===== src/rtl/param_multicycle_cpu_pkg.sv =====
// Shared definitions for the parametrised multicycle CPU.
//   - opcode encodings (4-bit field at the top of every instruction word)
//   - FSM state encoding
//   - small decode helper used by the controller
package cpu_pkg;

  localparam logic [3:0] OP_MV   = 4'd0;
  localparam logic [3:0] OP_MVI  = 4'd1;
  localparam logic [3:0] OP_ADD  = 4'd2;
  localparam logic [3:0] OP_SUB  = 4'd3;
  localparam logic [3:0] OP_LD   = 4'd4;
  localparam logic [3:0] OP_ST   = 4'd5;
  localparam logic [3:0] OP_MVNZ = 4'd6;
  localparam logic [3:0] OP_SLT  = 4'd7;
  localparam logic [3:0] OP_MUL  = 4'd8;
  localparam logic [3:0] OP_HALT = 4'd15;

  typedef enum logic [2:0] {
    S_IDLE,
    S_FETCH,
    S_LOAD_IR,
    S_EXEC,
    S_IMM,
    S_MEMRD,
    S_HALTED
  } state_t;

  // Instructions that need a fourth cycle (immediate fetch or memory read).
  function automatic logic needs_extra_cycle(input logic [3:0] op);
    return (op == OP_MVI) || (op == OP_LD);
  endfunction

endpackage


===== src/rtl/param_multicycle_cpu_if.sv =====
// Memory-side bus of the multicycle CPU.
//   imem_addr  : instruction address (sync ROM answers one cycle later)
//   imem_rdata : instruction / immediate word
//   dmem_addr  : data address
//   dmem_wdata : store data
//   dmem_we    : store strobe, one cycle per ST
//   dmem_rdata : load data, valid one cycle after dmem_addr
// master = CPU core, slave = memory subsystem.
interface param_multicycle_cpu_if #(
  parameter int DATA_W = 16
);

  logic [DATA_W-1:0] imem_addr;
  logic [DATA_W-1:0] imem_rdata;
  logic [DATA_W-1:0] dmem_addr;
  logic [DATA_W-1:0] dmem_wdata;
  logic              dmem_we;
  logic [DATA_W-1:0] dmem_rdata;

  modport master (
    output imem_addr,
    output dmem_addr,
    output dmem_wdata,
    output dmem_we,
    input  imem_rdata,
    input  dmem_rdata
  );

  modport slave (
    input  imem_addr,
    input  dmem_addr,
    input  dmem_wdata,
    input  dmem_we,
    output imem_rdata,
    output dmem_rdata
  );

endinterface


===== src/rtl/param_multicycle_cpu_regfile.sv =====
// Register file of the multicycle CPU. The last register is the PC.
//   clock, resetn      : clock, asynchronous active-low reset
//   ra_sel / ra_data   : combinational read port A
//   rb_sel / rb_data   : combinational read port B
//   dbg_sel / dbg_data : combinational debug read port
//   we, wa, wd         : write port
//   pc_inc             : increment the PC (the write port wins over it)
//   pc                 : current PC value
module cpu_regfile #(
  parameter int DATA_W   = 16,
  parameter int NREGS    = 8,
  parameter int RESET_PC = 0
) (
  input  logic                     clock,
  input  logic                     resetn,
  input  logic [$clog2(NREGS)-1:0] ra_sel,
  output logic [DATA_W-1:0]        ra_data,
  input  logic [$clog2(NREGS)-1:0] rb_sel,
  output logic [DATA_W-1:0]        rb_data,
  input  logic [$clog2(NREGS)-1:0] dbg_sel,
  output logic [DATA_W-1:0]        dbg_data,
  input  logic                     we,
  input  logic [$clog2(NREGS)-1:0] wa,
  input  logic [DATA_W-1:0]        wd,
  input  logic                     pc_inc,
  output logic [DATA_W-1:0]        pc
);

  localparam int RW = $clog2(NREGS);

  logic [DATA_W-1:0] regs [NREGS];

  genvar gi;
  generate
    for (gi = 0; gi < NREGS; gi++) begin : g_reg
      localparam bit                IS_PC   = (gi == NREGS - 1);
      localparam logic [DATA_W-1:0] RST_VAL = IS_PC ? DATA_W'(RESET_PC) : '0;

      logic [DATA_W-1:0] q;

      always_ff @(posedge clock or negedge resetn) begin
        if (!resetn) begin
          q <= RST_VAL;
        end else if (we && (wa == RW'(gi))) begin
          // A writeback to the PC is a jump and overrides the increment.
          q <= wd;
        end else if (IS_PC && pc_inc) begin
          q <= q + DATA_W'(1);
        end
      end

      assign regs[gi] = q;
    end
  endgenerate

  assign ra_data  = regs[ra_sel];
  assign rb_data  = regs[rb_sel];
  assign dbg_data = regs[dbg_sel];
  assign pc       = regs[NREGS-1];

endmodule


===== src/rtl/param_multicycle_cpu.sv =====
// Parametrised multicycle CPU core.
//   clock    : single clock, rising edge
//   resetn   : asynchronous active-low reset
//   run      : level, enables instruction fetch
//   mem      : memory bus (param_multicycle_cpu_if.master)
//   done     : pulse in the last cycle of every instruction
//   halted   : level, core stopped by HALT until reset
//   dbg_sel  : debug register select
//   dbg_data : combinational R[dbg_sel]
// Optional feature: define MUL_EN to make opcode 8 an unsigned multiply
// (low DATA_W bits kept); without it opcode 8 is a NOP and no multiplier
// is built.
// All bus outputs and done are registered: they are computed one edge
// ahead (in LOAD_IR, or on the edge that enters FETCH) so that they are
// valid during the cycle the instruction needs them.
module param_multicycle_cpu
  import cpu_pkg::*;
#(
  parameter int DATA_W   = 16,
  parameter int NREGS    = 8,
  parameter int RESET_PC = 0
) (
  input  logic                     clock,
  input  logic                     resetn,
  input  logic                     run,
  param_multicycle_cpu_if.master   mem,
  output logic                     done,
  output logic                     halted,
  input  logic [$clog2(NREGS)-1:0] dbg_sel,
  output logic [DATA_W-1:0]        dbg_data
);

  localparam int             RW     = $clog2(NREGS);
  localparam logic [RW-1:0]  PC_IDX = RW'(NREGS - 1);

  state_t            state;
  logic [DATA_W-1:0] ir;
  logic              nz;
  logic [DATA_W-1:0] imem_addr_reg;
  logic [DATA_W-1:0] dmem_addr_reg;
  logic [DATA_W-1:0] dmem_wdata_reg;
  logic              dmem_we_reg;
  logic              done_reg;
  logic              halted_reg;

  // Fields of the latched instruction.
  logic [3:0]    op;
  logic [RW-1:0] rx;
  logic [RW-1:0] ry;
  assign op = ir[DATA_W-1 -: 4];
  assign rx = ir[DATA_W-5 -: RW];
  assign ry = ir[DATA_W-5-RW -: RW];

  // Fields of the word arriving from the ROM, decoded during LOAD_IR.
  logic [3:0]    new_op;
  logic [RW-1:0] new_rx;
  logic [RW-1:0] new_ry;
  assign new_op = mem.imem_rdata[DATA_W-1 -: 4];
  assign new_rx = mem.imem_rdata[DATA_W-5 -: RW];
  assign new_ry = mem.imem_rdata[DATA_W-5-RW -: RW];

  // Low IR bits carry no meaning; keep them from looking like dead logic.
  logic unused_ir;
  assign unused_ir = ^ir;

  // Register file
  logic [RW-1:0]     ra_sel, rb_sel;
  logic [DATA_W-1:0] ra_data, rb_data, pc;
  logic              rf_we, pc_inc;
  logic [RW-1:0]     rf_wa;
  logic [DATA_W-1:0] rf_wd;

  // In LOAD_IR the read ports look ahead at the incoming instruction so
  // that the store address/data can be registered for EXEC.
  assign ra_sel = (state == S_LOAD_IR) ? new_rx : rx;
  assign rb_sel = (state == S_LOAD_IR) ? new_ry : ry;

  cpu_regfile #(
    .DATA_W   (DATA_W),
    .NREGS    (NREGS),
    .RESET_PC (RESET_PC)
  ) u_regfile (
    .clock    (clock),
    .resetn   (resetn),
    .ra_sel   (ra_sel),
    .ra_data  (ra_data),
    .rb_sel   (rb_sel),
    .rb_data  (rb_data),
    .dbg_sel  (dbg_sel),
    .dbg_data (dbg_data),
    .we       (rf_we),
    .wa       (rf_wa),
    .wd       (rf_wd),
    .pc_inc   (pc_inc),
    .pc       (pc)
  );

  // ALU: single-cycle operations executed in EXEC.
  logic [DATA_W-1:0] alu_res;
  logic              alu_wr;
  logic              alu_sets_nz;

  always_comb begin
    alu_res     = '0;
    alu_wr      = 1'b0;
    alu_sets_nz = 1'b0;
    case (op)
      OP_MV: begin
        alu_res = rb_data;
        alu_wr  = 1'b1;
      end
      OP_MVNZ: begin
        alu_res = rb_data;
        alu_wr  = nz;
      end
      OP_ADD: begin
        alu_res     = ra_data + rb_data;
        alu_wr      = 1'b1;
        alu_sets_nz = 1'b1;
      end
      OP_SUB: begin
        alu_res     = ra_data - rb_data;
        alu_wr      = 1'b1;
        alu_sets_nz = 1'b1;
      end
      OP_SLT: begin
        alu_res     = (ra_data < rb_data) ? DATA_W'(1) : '0;
        alu_wr      = 1'b1;
        alu_sets_nz = 1'b1;
      end
`ifdef MUL_EN
      OP_MUL: begin
        alu_res     = ra_data * rb_data;
        alu_wr      = 1'b1;
        alu_sets_nz = 1'b1;
      end
`endif
      default: begin
        alu_wr = 1'b0;
      end
    endcase
  end

  // Register writeback and PC increment.
  always_comb begin
    rf_we  = 1'b0;
    rf_wa  = rx;
    rf_wd  = alu_res;
    pc_inc = 1'b0;
    case (state)
      S_FETCH: pc_inc = 1'b1;
      S_EXEC: begin
        if (op == OP_MVI) begin
          pc_inc = 1'b1;
        end else if (alu_wr) begin
          rf_we = 1'b1;
        end
      end
      S_IMM: begin
        rf_we = 1'b1;
        rf_wd = mem.imem_rdata;
      end
      S_MEMRD: begin
        rf_we = 1'b1;
        rf_wd = mem.dmem_rdata;
      end
      default: rf_we = 1'b0;
    endcase
  end

  // Address of the next fetch when leaving a done cycle: a writeback to the
  // PC in that same cycle redirects it.
  logic [DATA_W-1:0] fetch_addr;
  assign fetch_addr = (rf_we && (rf_wa == PC_IDX)) ? rf_wd : pc;

  always_ff @(posedge clock or negedge resetn) begin
    if (!resetn) begin
      state          <= S_IDLE;
      ir             <= '0;
      nz             <= 1'b0;
      imem_addr_reg  <= '0;
      dmem_addr_reg  <= '0;
      dmem_wdata_reg <= '0;
      dmem_we_reg    <= 1'b0;
      done_reg       <= 1'b0;
      halted_reg     <= 1'b0;
    end else begin
      done_reg    <= 1'b0;
      dmem_we_reg <= 1'b0;
      case (state)
        S_IDLE: begin
          if (run) begin
            state         <= S_FETCH;
            imem_addr_reg <= pc;
          end
        end

        S_FETCH: begin
          state <= S_LOAD_IR;
        end

        S_LOAD_IR: begin
          ir       <= mem.imem_rdata;
          state    <= S_EXEC;
          done_reg <= !needs_extra_cycle(new_op);
          if (new_op == OP_MVI) begin
            // PC already points past the instruction word.
            imem_addr_reg <= pc;
          end
          if ((new_op == OP_LD) || (new_op == OP_ST)) begin
            dmem_addr_reg <= rb_data;
          end
          if (new_op == OP_ST) begin
            dmem_wdata_reg <= ra_data;
            dmem_we_reg    <= 1'b1;
          end
        end

        S_EXEC: begin
          if (op == OP_MVI) begin
            state    <= S_IMM;
            done_reg <= 1'b1;
          end else if (op == OP_LD) begin
            state    <= S_MEMRD;
            done_reg <= 1'b1;
          end else if (op == OP_HALT) begin
            state      <= S_HALTED;
            halted_reg <= 1'b1;
          end else begin
            if (alu_sets_nz) begin
              nz <= (alu_res != '0);
            end
            state <= run ? S_FETCH : S_IDLE;
            if (run) begin
              imem_addr_reg <= fetch_addr;
            end
          end
        end

        S_IMM, S_MEMRD: begin
          state <= run ? S_FETCH : S_IDLE;
          if (run) begin
            imem_addr_reg <= fetch_addr;
          end
        end

        S_HALTED: begin
          state <= S_HALTED;
        end

        default: begin
          state <= S_IDLE;
        end
      endcase
    end
  end

  assign mem.imem_addr  = imem_addr_reg;
  assign mem.dmem_addr  = dmem_addr_reg;
  assign mem.dmem_wdata = dmem_wdata_reg;
  assign mem.dmem_we    = dmem_we_reg;
  assign done           = done_reg;
  assign halted         = halted_reg;

endmodule


===== src/flat_wrapper.sv =====
// flat-port wrapper written by rule: the top's interface ports become plain ports
module param_multicycle_cpu_flat import cpu_pkg::*;
#(
  parameter int DATA_W   = 16,
  parameter int NREGS    = 8,
  parameter int RESET_PC = 0
)
  (clock, resetn, run, done, halted, dbg_sel, dbg_data, mem_imem_addr, mem_dmem_addr, mem_dmem_wdata, mem_dmem_we, mem_imem_rdata, mem_dmem_rdata);
  param_multicycle_cpu_if #(.DATA_W(DATA_W)) mem_i ();
  input  logic clock;
  input  logic resetn;
  input  logic run;
  output logic done;
  output logic halted;
  input  logic [$clog2(NREGS)-1:0] dbg_sel;
  output logic [DATA_W-1:0] dbg_data;
  output wire logic [$bits(mem_i.imem_addr)-1:0] mem_imem_addr;
  output wire logic [$bits(mem_i.dmem_addr)-1:0] mem_dmem_addr;
  output wire logic [$bits(mem_i.dmem_wdata)-1:0] mem_dmem_wdata;
  output wire logic [$bits(mem_i.dmem_we)-1:0] mem_dmem_we;
  input wire logic [$bits(mem_i.imem_rdata)-1:0] mem_imem_rdata;
  input wire logic [$bits(mem_i.dmem_rdata)-1:0] mem_dmem_rdata;
  assign mem_imem_addr = mem_i.imem_addr;
  assign mem_dmem_addr = mem_i.dmem_addr;
  assign mem_dmem_wdata = mem_i.dmem_wdata;
  assign mem_dmem_we = mem_i.dmem_we;
  assign mem_i.imem_rdata = mem_imem_rdata;
  assign mem_i.dmem_rdata = mem_dmem_rdata;
  param_multicycle_cpu #(.DATA_W(DATA_W), .NREGS(NREGS), .RESET_PC(RESET_PC)) u_core (.clock(clock), .resetn(resetn), .run(run), .mem(mem_i), .done(done), .halted(halted), .dbg_sel(dbg_sel), .dbg_data(dbg_data));
endmodule

===== config.mk =====
export PLATFORM = asap7
export DESIGN_NAME = param_multicycle_cpu_flat
export DESIGN_NICKNAME = d
export VERILOG_FILES = /design/src/rtl/param_multicycle_cpu_pkg.sv /design/src/rtl/param_multicycle_cpu_if.sv /design/src/rtl/param_multicycle_cpu_regfile.sv /design/src/rtl/param_multicycle_cpu.sv /design/src/flat_wrapper.sv
export SDC_FILE = /design/constraint.sdc
export NUM_CORES = 1
export LEC_CHECK = 0
export ABC_AREA = 1
export BUFFER_PORTS_ARGS = -buffer_cell BUFx2_ASAP7_75t_R
export CORE_MARGIN = 2
export CORE_UTILIZATION = 60
export CORNER = TC
export DETAILED_ROUTE_END_ITERATION = 16
export GPL_ROUTABILITY_DRIVEN = 1
export PLACE_DENSITY = 0.77
export SLEW_MARGIN = 15
export SYNTH_ARGS = -nofsm -noshare
export SYNTH_HDL_FRONTEND = slang
export SYNTH_SLANG_ARGS = --single-unit

===== constraint.sdc =====
# times in ps, capacitances in fF
create_clock -name clock -period 860 [get_ports clock]
set_input_delay 129 -clock clock [delete_from_list [all_inputs] [get_ports clock]]
set_output_delay 129 -clock clock [all_outputs]
set_load 10 [all_outputs]

==> results of run 1 <==
-- cell type report --
class | instances | area share (%)
Clock buffer | 24 | 1.63
Clock inverter | 6 | 0.198
Inverter | 296 | 4.67
Multi-Input combinational cell | 1609 | 58.5
Sequential cell | 193 | 26.1
Tap cell | 152 | 1.58
Tie cell | 193 | 3.02
Timing Repair Buffer | 149 | 4.26
-- cells in the final DEF, fill, tap and decap left out, types with 4 or more instances in the layout --
| cell | count |
|---|---|
| NOR2x2 | 11 |
| AOI22x1 | 9 |
| BUFx8 | 4 |
| NOR3x1 | 7 |
| NAND3x1 | 6 |
| DFFASRHQNx1 | 193 |
| AOI21x1 | 264 |
| INVx1 | 290 |
| INVx3 | 4 |
| NAND2x2 | 7 |
| NOR2x1 | 214 |
| XNOR2x2 | 5 |
| OR3x1 | 12 |
| NAND2x1 | 308 |
| AO22x1 | 14 |
| AND2x2 | 52 |
| BUFx3 | 39 |
| OR2x2 | 12 |
| BUFx2 | 104 |
| AO21x1 | 241 |
| XOR2x2 | 18 |
| TIEHIx1 | 193 |
| OAI21x1 | 280 |
| INVx2 | 4 |
| BUFx10 | 18 |
| AND3x1 | 35 |
| BUFx6f | 6 |
| OA21x2 | 97 |
-- routing by layer --
metal	wire, um	vias to the layer above	track usage (%)
M5	180	0	2.63
M7	0	-	0
M3	3400	1816	27.2
M2	2260	11500	30.7
M6	0	0	0
M4	1040	142	3.79
M1	-	7553	-
-- cells by family (layout without fill, tap and decap cells) --
logic type               Yosys count  in the layout  synth area share [%]
XOR/XNOR                          23             23                  1.41
buffers and inverters            430            475                  9.52
AO/OA/AOI/OAI                    916            916                  37.9
AND/OR/NAND/NOR                  667            667                  23.1
other                              1            193                0.0167
adder cells (fa/ha/maj)            3              3                 0.206
flip-flops                       193            193                  27.9
-- how the worst max path moves through the flow --
stage	start	to	cells past startpoint
2_1_floorplan	mem_imem_rdata[9]	u_core.u_regfile.g_reg[0].q[14]	22
3_3_place_gp	u_core.state[2]	u_core.u_regfile.g_reg[2].q[14]	22
3_5_place_dp	u_core.state[2]	u_core.u_regfile.g_reg[6].q[14]	22
4_1_cts	u_core.state[2]	u_core.u_regfile.g_reg[5].q[14]	22
5_1_grt	u_core.state[2]	u_core.u_regfile.g_reg[4].q[14]	22
6_report	u_core.state[2]	u_core.u_regfile.g_reg[4].q[14]	22
-- per-stage QoR --
stage	util [%]	setup WS [ps]	cells	hold slack (ps)	area, um2
2_1_floorplan	-	198	2425	53.8	270
3_3_place_gp	64.4	82.6	2590	57.4	275
3_5_place_dp	64.4	68.7	2590	55.5	275
4_1_cts	65.6	63.4	2620	56.4	280
5_1_grt	65.6	24.1	2622	49.1	280
6_report	65.6	51.2	2622	54.2	280
-- worst reg2reg max path: stages (launching register included) --
cell and delay [ps]:
DFFASRHQNx1 94, NAND2x2 58, NOR2x2 69, INVx1 35, OA21x2 56, INVx3 59, OAI21x1 24, NAND2x1 23
INVx1 27, NOR2x1 23, FAx1 47, AOI21x1 23, OAI21x1 34, AOI21x1 29, NOR2x1 23, NAND2x1 13
NAND2x1 22, INVx1 15, NAND2x1 14, NAND2x1 16, AOI21x1 26, NOR2x2 36, AOI21x1 20
==> summary.md, run 1 <==
| Metric | Value |
|---|---|
| Status | `complete, no violations` |
| Final Max Tran Viols | `0` |
| Fin nets | `2499` |
| Reg2reg setup slack | `51 ps` |
| Worst Path Arrival | `878 ps` |
| Via Count | `21.0k` |
| Delay-heaviest family, CP | `simple AND/OR/NAND/NOR gates` |
| Worst Max-Slew Pin Slew | `284 ps` |
| Count of hold-fix buffers inserted at cts | `0` |
| Crit path cell chain | `NAND2x2 -> NOR2x2 -> INVx1 -> OA21x2 -> INVx3 -> OAI21x1 -> NAND2x1 -> INVx1 -> NOR2x1 -> FAx1 -> AOI21x1 -> OAI21x1 -> AOI21x1 -> NOR2x1 -> NAND2x1 -> NAND2x1 -> INVx1 -> NAND2x1 -> NAND2x1 -> AOI21x1 -> NOR2x2 -> AOI21x1` |
| Commonest cells in the netlist | `308 x NAND2x1, 291 x INVx1, 280 x OAI21x1` |
| CTS max path bufs | `2` |
| WP data required | `929 ps` |
| YS warnings | `1` |
| CTS tree | `done` |
| Worst-path fanout max | `24` |
| Crit path time final | `809 ps` |
| Total CTS buffers | `17` |
| Post-CTS sizing | `0` |
| Rows | `76` |
| Routed WL | `6880 um` |
| Count leader, synth | `NAND2x1` |
| Sequential cell area fraction in the yosys report | `27.9%` |
| First DRT Iteration DRCs | `396` |
| R2R depth | `22` |
| Reg-to-Reg Start | `u_core.state[2]` |
| Slowest cell on crit path | `DFFASRHQNx1` |
| Reg area | `73.2 um2` |
| TNS Setup | `0 ps` |
| Num ports | `105` |
| Final Hold Viols | `0` |
| GRT Util Overall | `13.2%` |
| Global placement routability congestion | `0.641` |
| Fill cells | `2427` |
| Post-synth cell types | `41` |
| R2r endpoint | `u_core.u_regfile.g_reg[4].q[14]` |
| Flops & latches, synth | `193` |
| DRC viols | `0` |
| Share of cells above drive strength 1 | `15.9%` |
| Initial Util | `61.4%` |
| Critical Path Start Type | `register` |
| Worst stage delay on the critical path | `94 ps` |
| Routed length per placed instance | `2.63 um` |
| Crit Path Category | `reg2reg` |
| Type of the worst min-delay path | `in2async` |
| First-pass GRT wire length | `10400 um` |
| Die W | `24.9 um` |
| Grt ovf | `0` |
| Vias/cell | `8.00` |
| Post-DP HPWL | `5140 um` |
| TritonRoute pass-1 iters | `4` |
| Top-area cell type share of the netlist area | `27.9%` |
| Max Fclk | `1.24 GHz` |
| Area growth syn-to-layout | `6.86%` |
| Setup crit end kind | `register` |
| Postcts setup bufs | `0` |
| Die area | `620 um2` |
| Clock sink count | `193` |
| Ys flop type | `DFFASRHQNx1` |
| Largest register by flop count | `u_core.u_regfile.g.q` |
| Clk pin slew, worst setup/hold paths | `20 ps` |
| Worst-skew pair later-pin latency | `93 ps` |
| H-Tree Level Count | `4` |
| Most common cell on crit path | `NAND2x1` |
| Core Area | `427 um2` |
| Total of max-cap violations | `0` |
| Slew headroom | `11.3%` |
| Root buffer cell | `BUFx4` |
| Post-route ant nets | `0` |
| Largest register FFs | `112` |
| CP bufs+invs | `4` |
| Synth Instances | `2233` |
| # port buffers | `104` |
| Final Cycle Share | `94.1%` |
| Antenna fix cells | `0` |
| Synth area leader | `DFFASRHQNx1` |
| Vert. Die Dim | `24.9 um` |
| Syn Area/Cell | `0.117 um2` |
| Vias in the first global route | `18.4k` |
| Final setup fails | `0` |
| Clock Skew | `7.98 ps` |
| Ys async rst share | `100%` |
| Synthesized cell area | `262 um2` |
| Largest net degree at the start of global routing | `108` |
| RSZ-0062 raised after global routing | `false` |
| Synth area leaders | `DFFASRHQNx1 28%, OAI21x1 12%, AOI21x1 12%` |
| Multi-input logic area | `164 um2` |
Power of run 1 is not shown: default switching activity piles up to over one toggle a cycle in this logic, so the estimate is an artifact.
==> inputs of run 2 (changes only) <==
--- a/config.mk
+++ b/config.mk
@@ -8,11 +8,11 @@
 export ABC_AREA = 1
 export BUFFER_PORTS_ARGS = -buffer_cell BUFx2_ASAP7_75t_R
 export CORE_MARGIN = 2
-export CORE_UTILIZATION = 60
+export CORE_UTILIZATION = 40
 export CORNER = TC
 export DETAILED_ROUTE_END_ITERATION = 16
 export GPL_ROUTABILITY_DRIVEN = 1
-export PLACE_DENSITY = 0.77
+export PLACE_DENSITY = 0.55
 export SLEW_MARGIN = 15
 export SYNTH_ARGS = -nofsm -noshare
 export SYNTH_HDL_FRONTEND = slang
==> constraint.sdc (replaced) <==
# times in ps, capacitances in fF
create_clock -name clock -period 800 [get_ports clock]
set_input_delay 120 -clock clock [delete_from_list [all_inputs] [get_ports clock]]
set_output_delay 120 -clock clock [all_outputs]
set_load 10 [all_outputs]
==> summary.md, run 2 (same netlist as run 1, synthesis figures left out) <==
| Metric | Value |
|---|---|
| Clock sink count | `193 (unchanged)` |
| Global placement routability congestion | `0.595 (-7.1%)` |
| Crit path time final | `749 ps (-60.0 ps)` |
| Routed length per placed instance | `2.85 um (+8.4%)` |
| Num ports | `105 (unchanged)` |
| Vias in the first global route | `18.4k (-0.25%)` |
| Rows | `94 (+24%)` |
| GRT Util Overall | `10.5% (-2.7 points)` |
| Worst Path Arrival | `806 ps (-72 ps)` |
| Core Area | `647 um2 (+52%)` |
| Routed wl M4 | `720 um (-31%)` |
| Fin nets | `2503 (+0.16%)` |
| Antenna fix cells | `0 (unchanged)` |
| Die W | `29.6 um (+19%)` |
| RSZ-0062 raised after global routing | `false` |
| Most common cell after layout, fill and taps aside | `NAND2x1` |
| First-pass GRT wire length | `11300 um (+8.5%)` |
| Most frequent cells in the layout | `308 x NAND2x1, 290 x INVx1, 280 x OAI21x1` |
| Final Max Tran Viols | `0 (unchanged)` |
| Grt ovf | `0 (unchanged)` |
| Count of hold-fix buffers inserted at cts | `0 (unchanged)` |
| First DRT Iteration DRCs | `370 (-6.6%)` |
| WL M2 | `3120 um (+38%)` |
| Root buffer cell | `BUFx8` |
| Max Fclk | `1.34 GHz (+8.0%)` |
| Post-DP HPWL | `5640 um (+9.8%)` |
| Vert. Die Dim | `29.6 um (+19%)` |
| Status | `complete, no violations` |
| Largest register by flop count | `u_core.u_regfile.g.q` |
| Worst-skew pair later-pin latency | `87 ps (-7 ps)` |
| WP data required | `857 ps (-72 ps)` |
| DRC viols | `0 (unchanged)` |
| H-Tree Level Count | `4 (unchanged)` |
| # port buffers | `104 (unchanged)` |
| Worst-path fanout max | `32 (+33%)` |
| Crit path cell chain | `INVx2 -> AOI21x1 -> NOR2x1 -> BUFx3 -> NAND2x1 -> AOI21x1 -> OAI21x1 -> NAND2x1 -> XOR2x2 -> NAND2x1 -> NOR2x1 -> NAND3x1 -> NAND2x1 -> AND2x2 -> OAI21x1 -> INVx1 -> AOI21x1 -> NOR2x2 -> AOI21x1` |
| Type of the worst min-delay path | `in2async` |
| Worst Max-Slew Pin Slew | `231 ps (-52.6 ps)` |
| Critical Path Start Type | `register` |
| Share of cells above drive strength 1 | `16.1% (+0.20 points)` |
| Final Hold Viols | `0 (unchanged)` |
| Crit Path Category | `reg2reg` |
| Postcts setup bufs | `0 (unchanged)` |
| Post-route ant nets | `0 (unchanged)` |
| TNS Setup | `0 ps (unchanged)` |
| Largest net degree at the start of global routing | `83 (-23%)` |
| Area growth syn-to-layout | `8.87%` |
| Final Cycle Share | `93.6% (-0.45 points)` |
| Vias/cell | `7.68 (-4.0%)` |
| Final setup fails | `0 (unchanged)` |
| Clk pin slew, worst setup/hold paths | `15 ps (-5 ps)` |
| Initial Util | `40.5% (-21 points)` |
| Largest register FFs | `112 (unchanged)` |
| Routed WL | `7720 um (+12%)` |
| Post-CTS sizing | `0 (unchanged)` |
| CTS max path bufs | `2 (unchanged)` |
| Slowest cell on crit path | `DFFASRHQNx1` |
| CTS tree | `done` |
| Slew headroom | `27.8% (+16 points)` |
| Clock Skew | `9.88 ps (+1.89 ps)` |
| Worst stage delay on the critical path | `95 ps (+2 ps)` |
| Total of max-cap violations | `0 (unchanged)` |
| Via Count | `20.8k (-0.72%)` |
| Setup crit end kind | `register` |
| Die area | `876 um2 (+41%)` |
| Total CTS buffers | `17 (unchanged)` |
| M3 wire len | `3630 um (+6.7%)` |
| Fill cells | `3488 (+44%)` |
| TritonRoute pass-1 iters | `4 (unchanged)` |
-- run 2: layout make-up --
type,instances,area (um2),area share (%)
flip-flops and latches,193,73.2,25.7
clock buffers,21,5.70,2.00
multi-input cells,1609,164,57.4
well taps,236,6.88,2.41
inverters,296,13.1,4.58
tie cells,193,8.44,2.96
repair buffers,153,12.9,4.53
clock inverters,11,1.20,0.419
-- run 2: per-stage QoR --
step / cells / utilization (%) / hold WS (ps) / area, um2 / setup slack, ps
final: 2712 / 44.1 / 46.8 / 285 / 51.2
after global routing: 2712 / 44.1 / 43.9 / 285 / 27.2
after CTS: 2710 / 44.0 / 45.4 / 285 / 64.7
after detailed placement: 2678 / 42.9 / 56.4 / 278 / 68.3
after global placement: 2678 / 42.9 / 56.1 / 278 / 73.7
after floorplan: 2425 / - / 53.8 / 270 / 147
-- run 2: metal layers --
| metal | vias to the layer above | track usage, % |
|---|---|---|
| M5 | 2 | 2.61 |
| M3 | 1241 | 20.5 |
| M1 | 7563 | - |
| M4 | 126 | 2.77 |
| M7 | - | 0 |
| M6 | 0 | 0 |
| M2 | 11900 | 25.6 |
-- run 2: worst max-delay path, delay by kind of cell, from the launching register on --
kind	cells	cell delay, ps
AOI/OAI and AO/OA	6	175
DFF	1	95
and+or+nand+nor	9	248
xor gates and xnor gates	1	55
buffers and inverters	3	118
-- run 2: final timing paths --
kind,from,endpoint,slack [ps],cells after the start
worst max-delay path,u_core.state[1],u_core.u_regfile.g_reg[6].q[13],51,19
min in group clock,u_core.halted,u_core.halted,56,1
max in group asynchronous,resetn,u_core.u_regfile.g_reg[6].q[4],596,2
worst min register to register,u_core.halted,u_core.halted,56,1
worst max register to register,u_core.state[1],u_core.u_regfile.g_reg[6].q[13],51,19
worst min-delay path,resetn,u_core.mem.dmem_we,47,1
Power of run 2 is left out for the same reason.
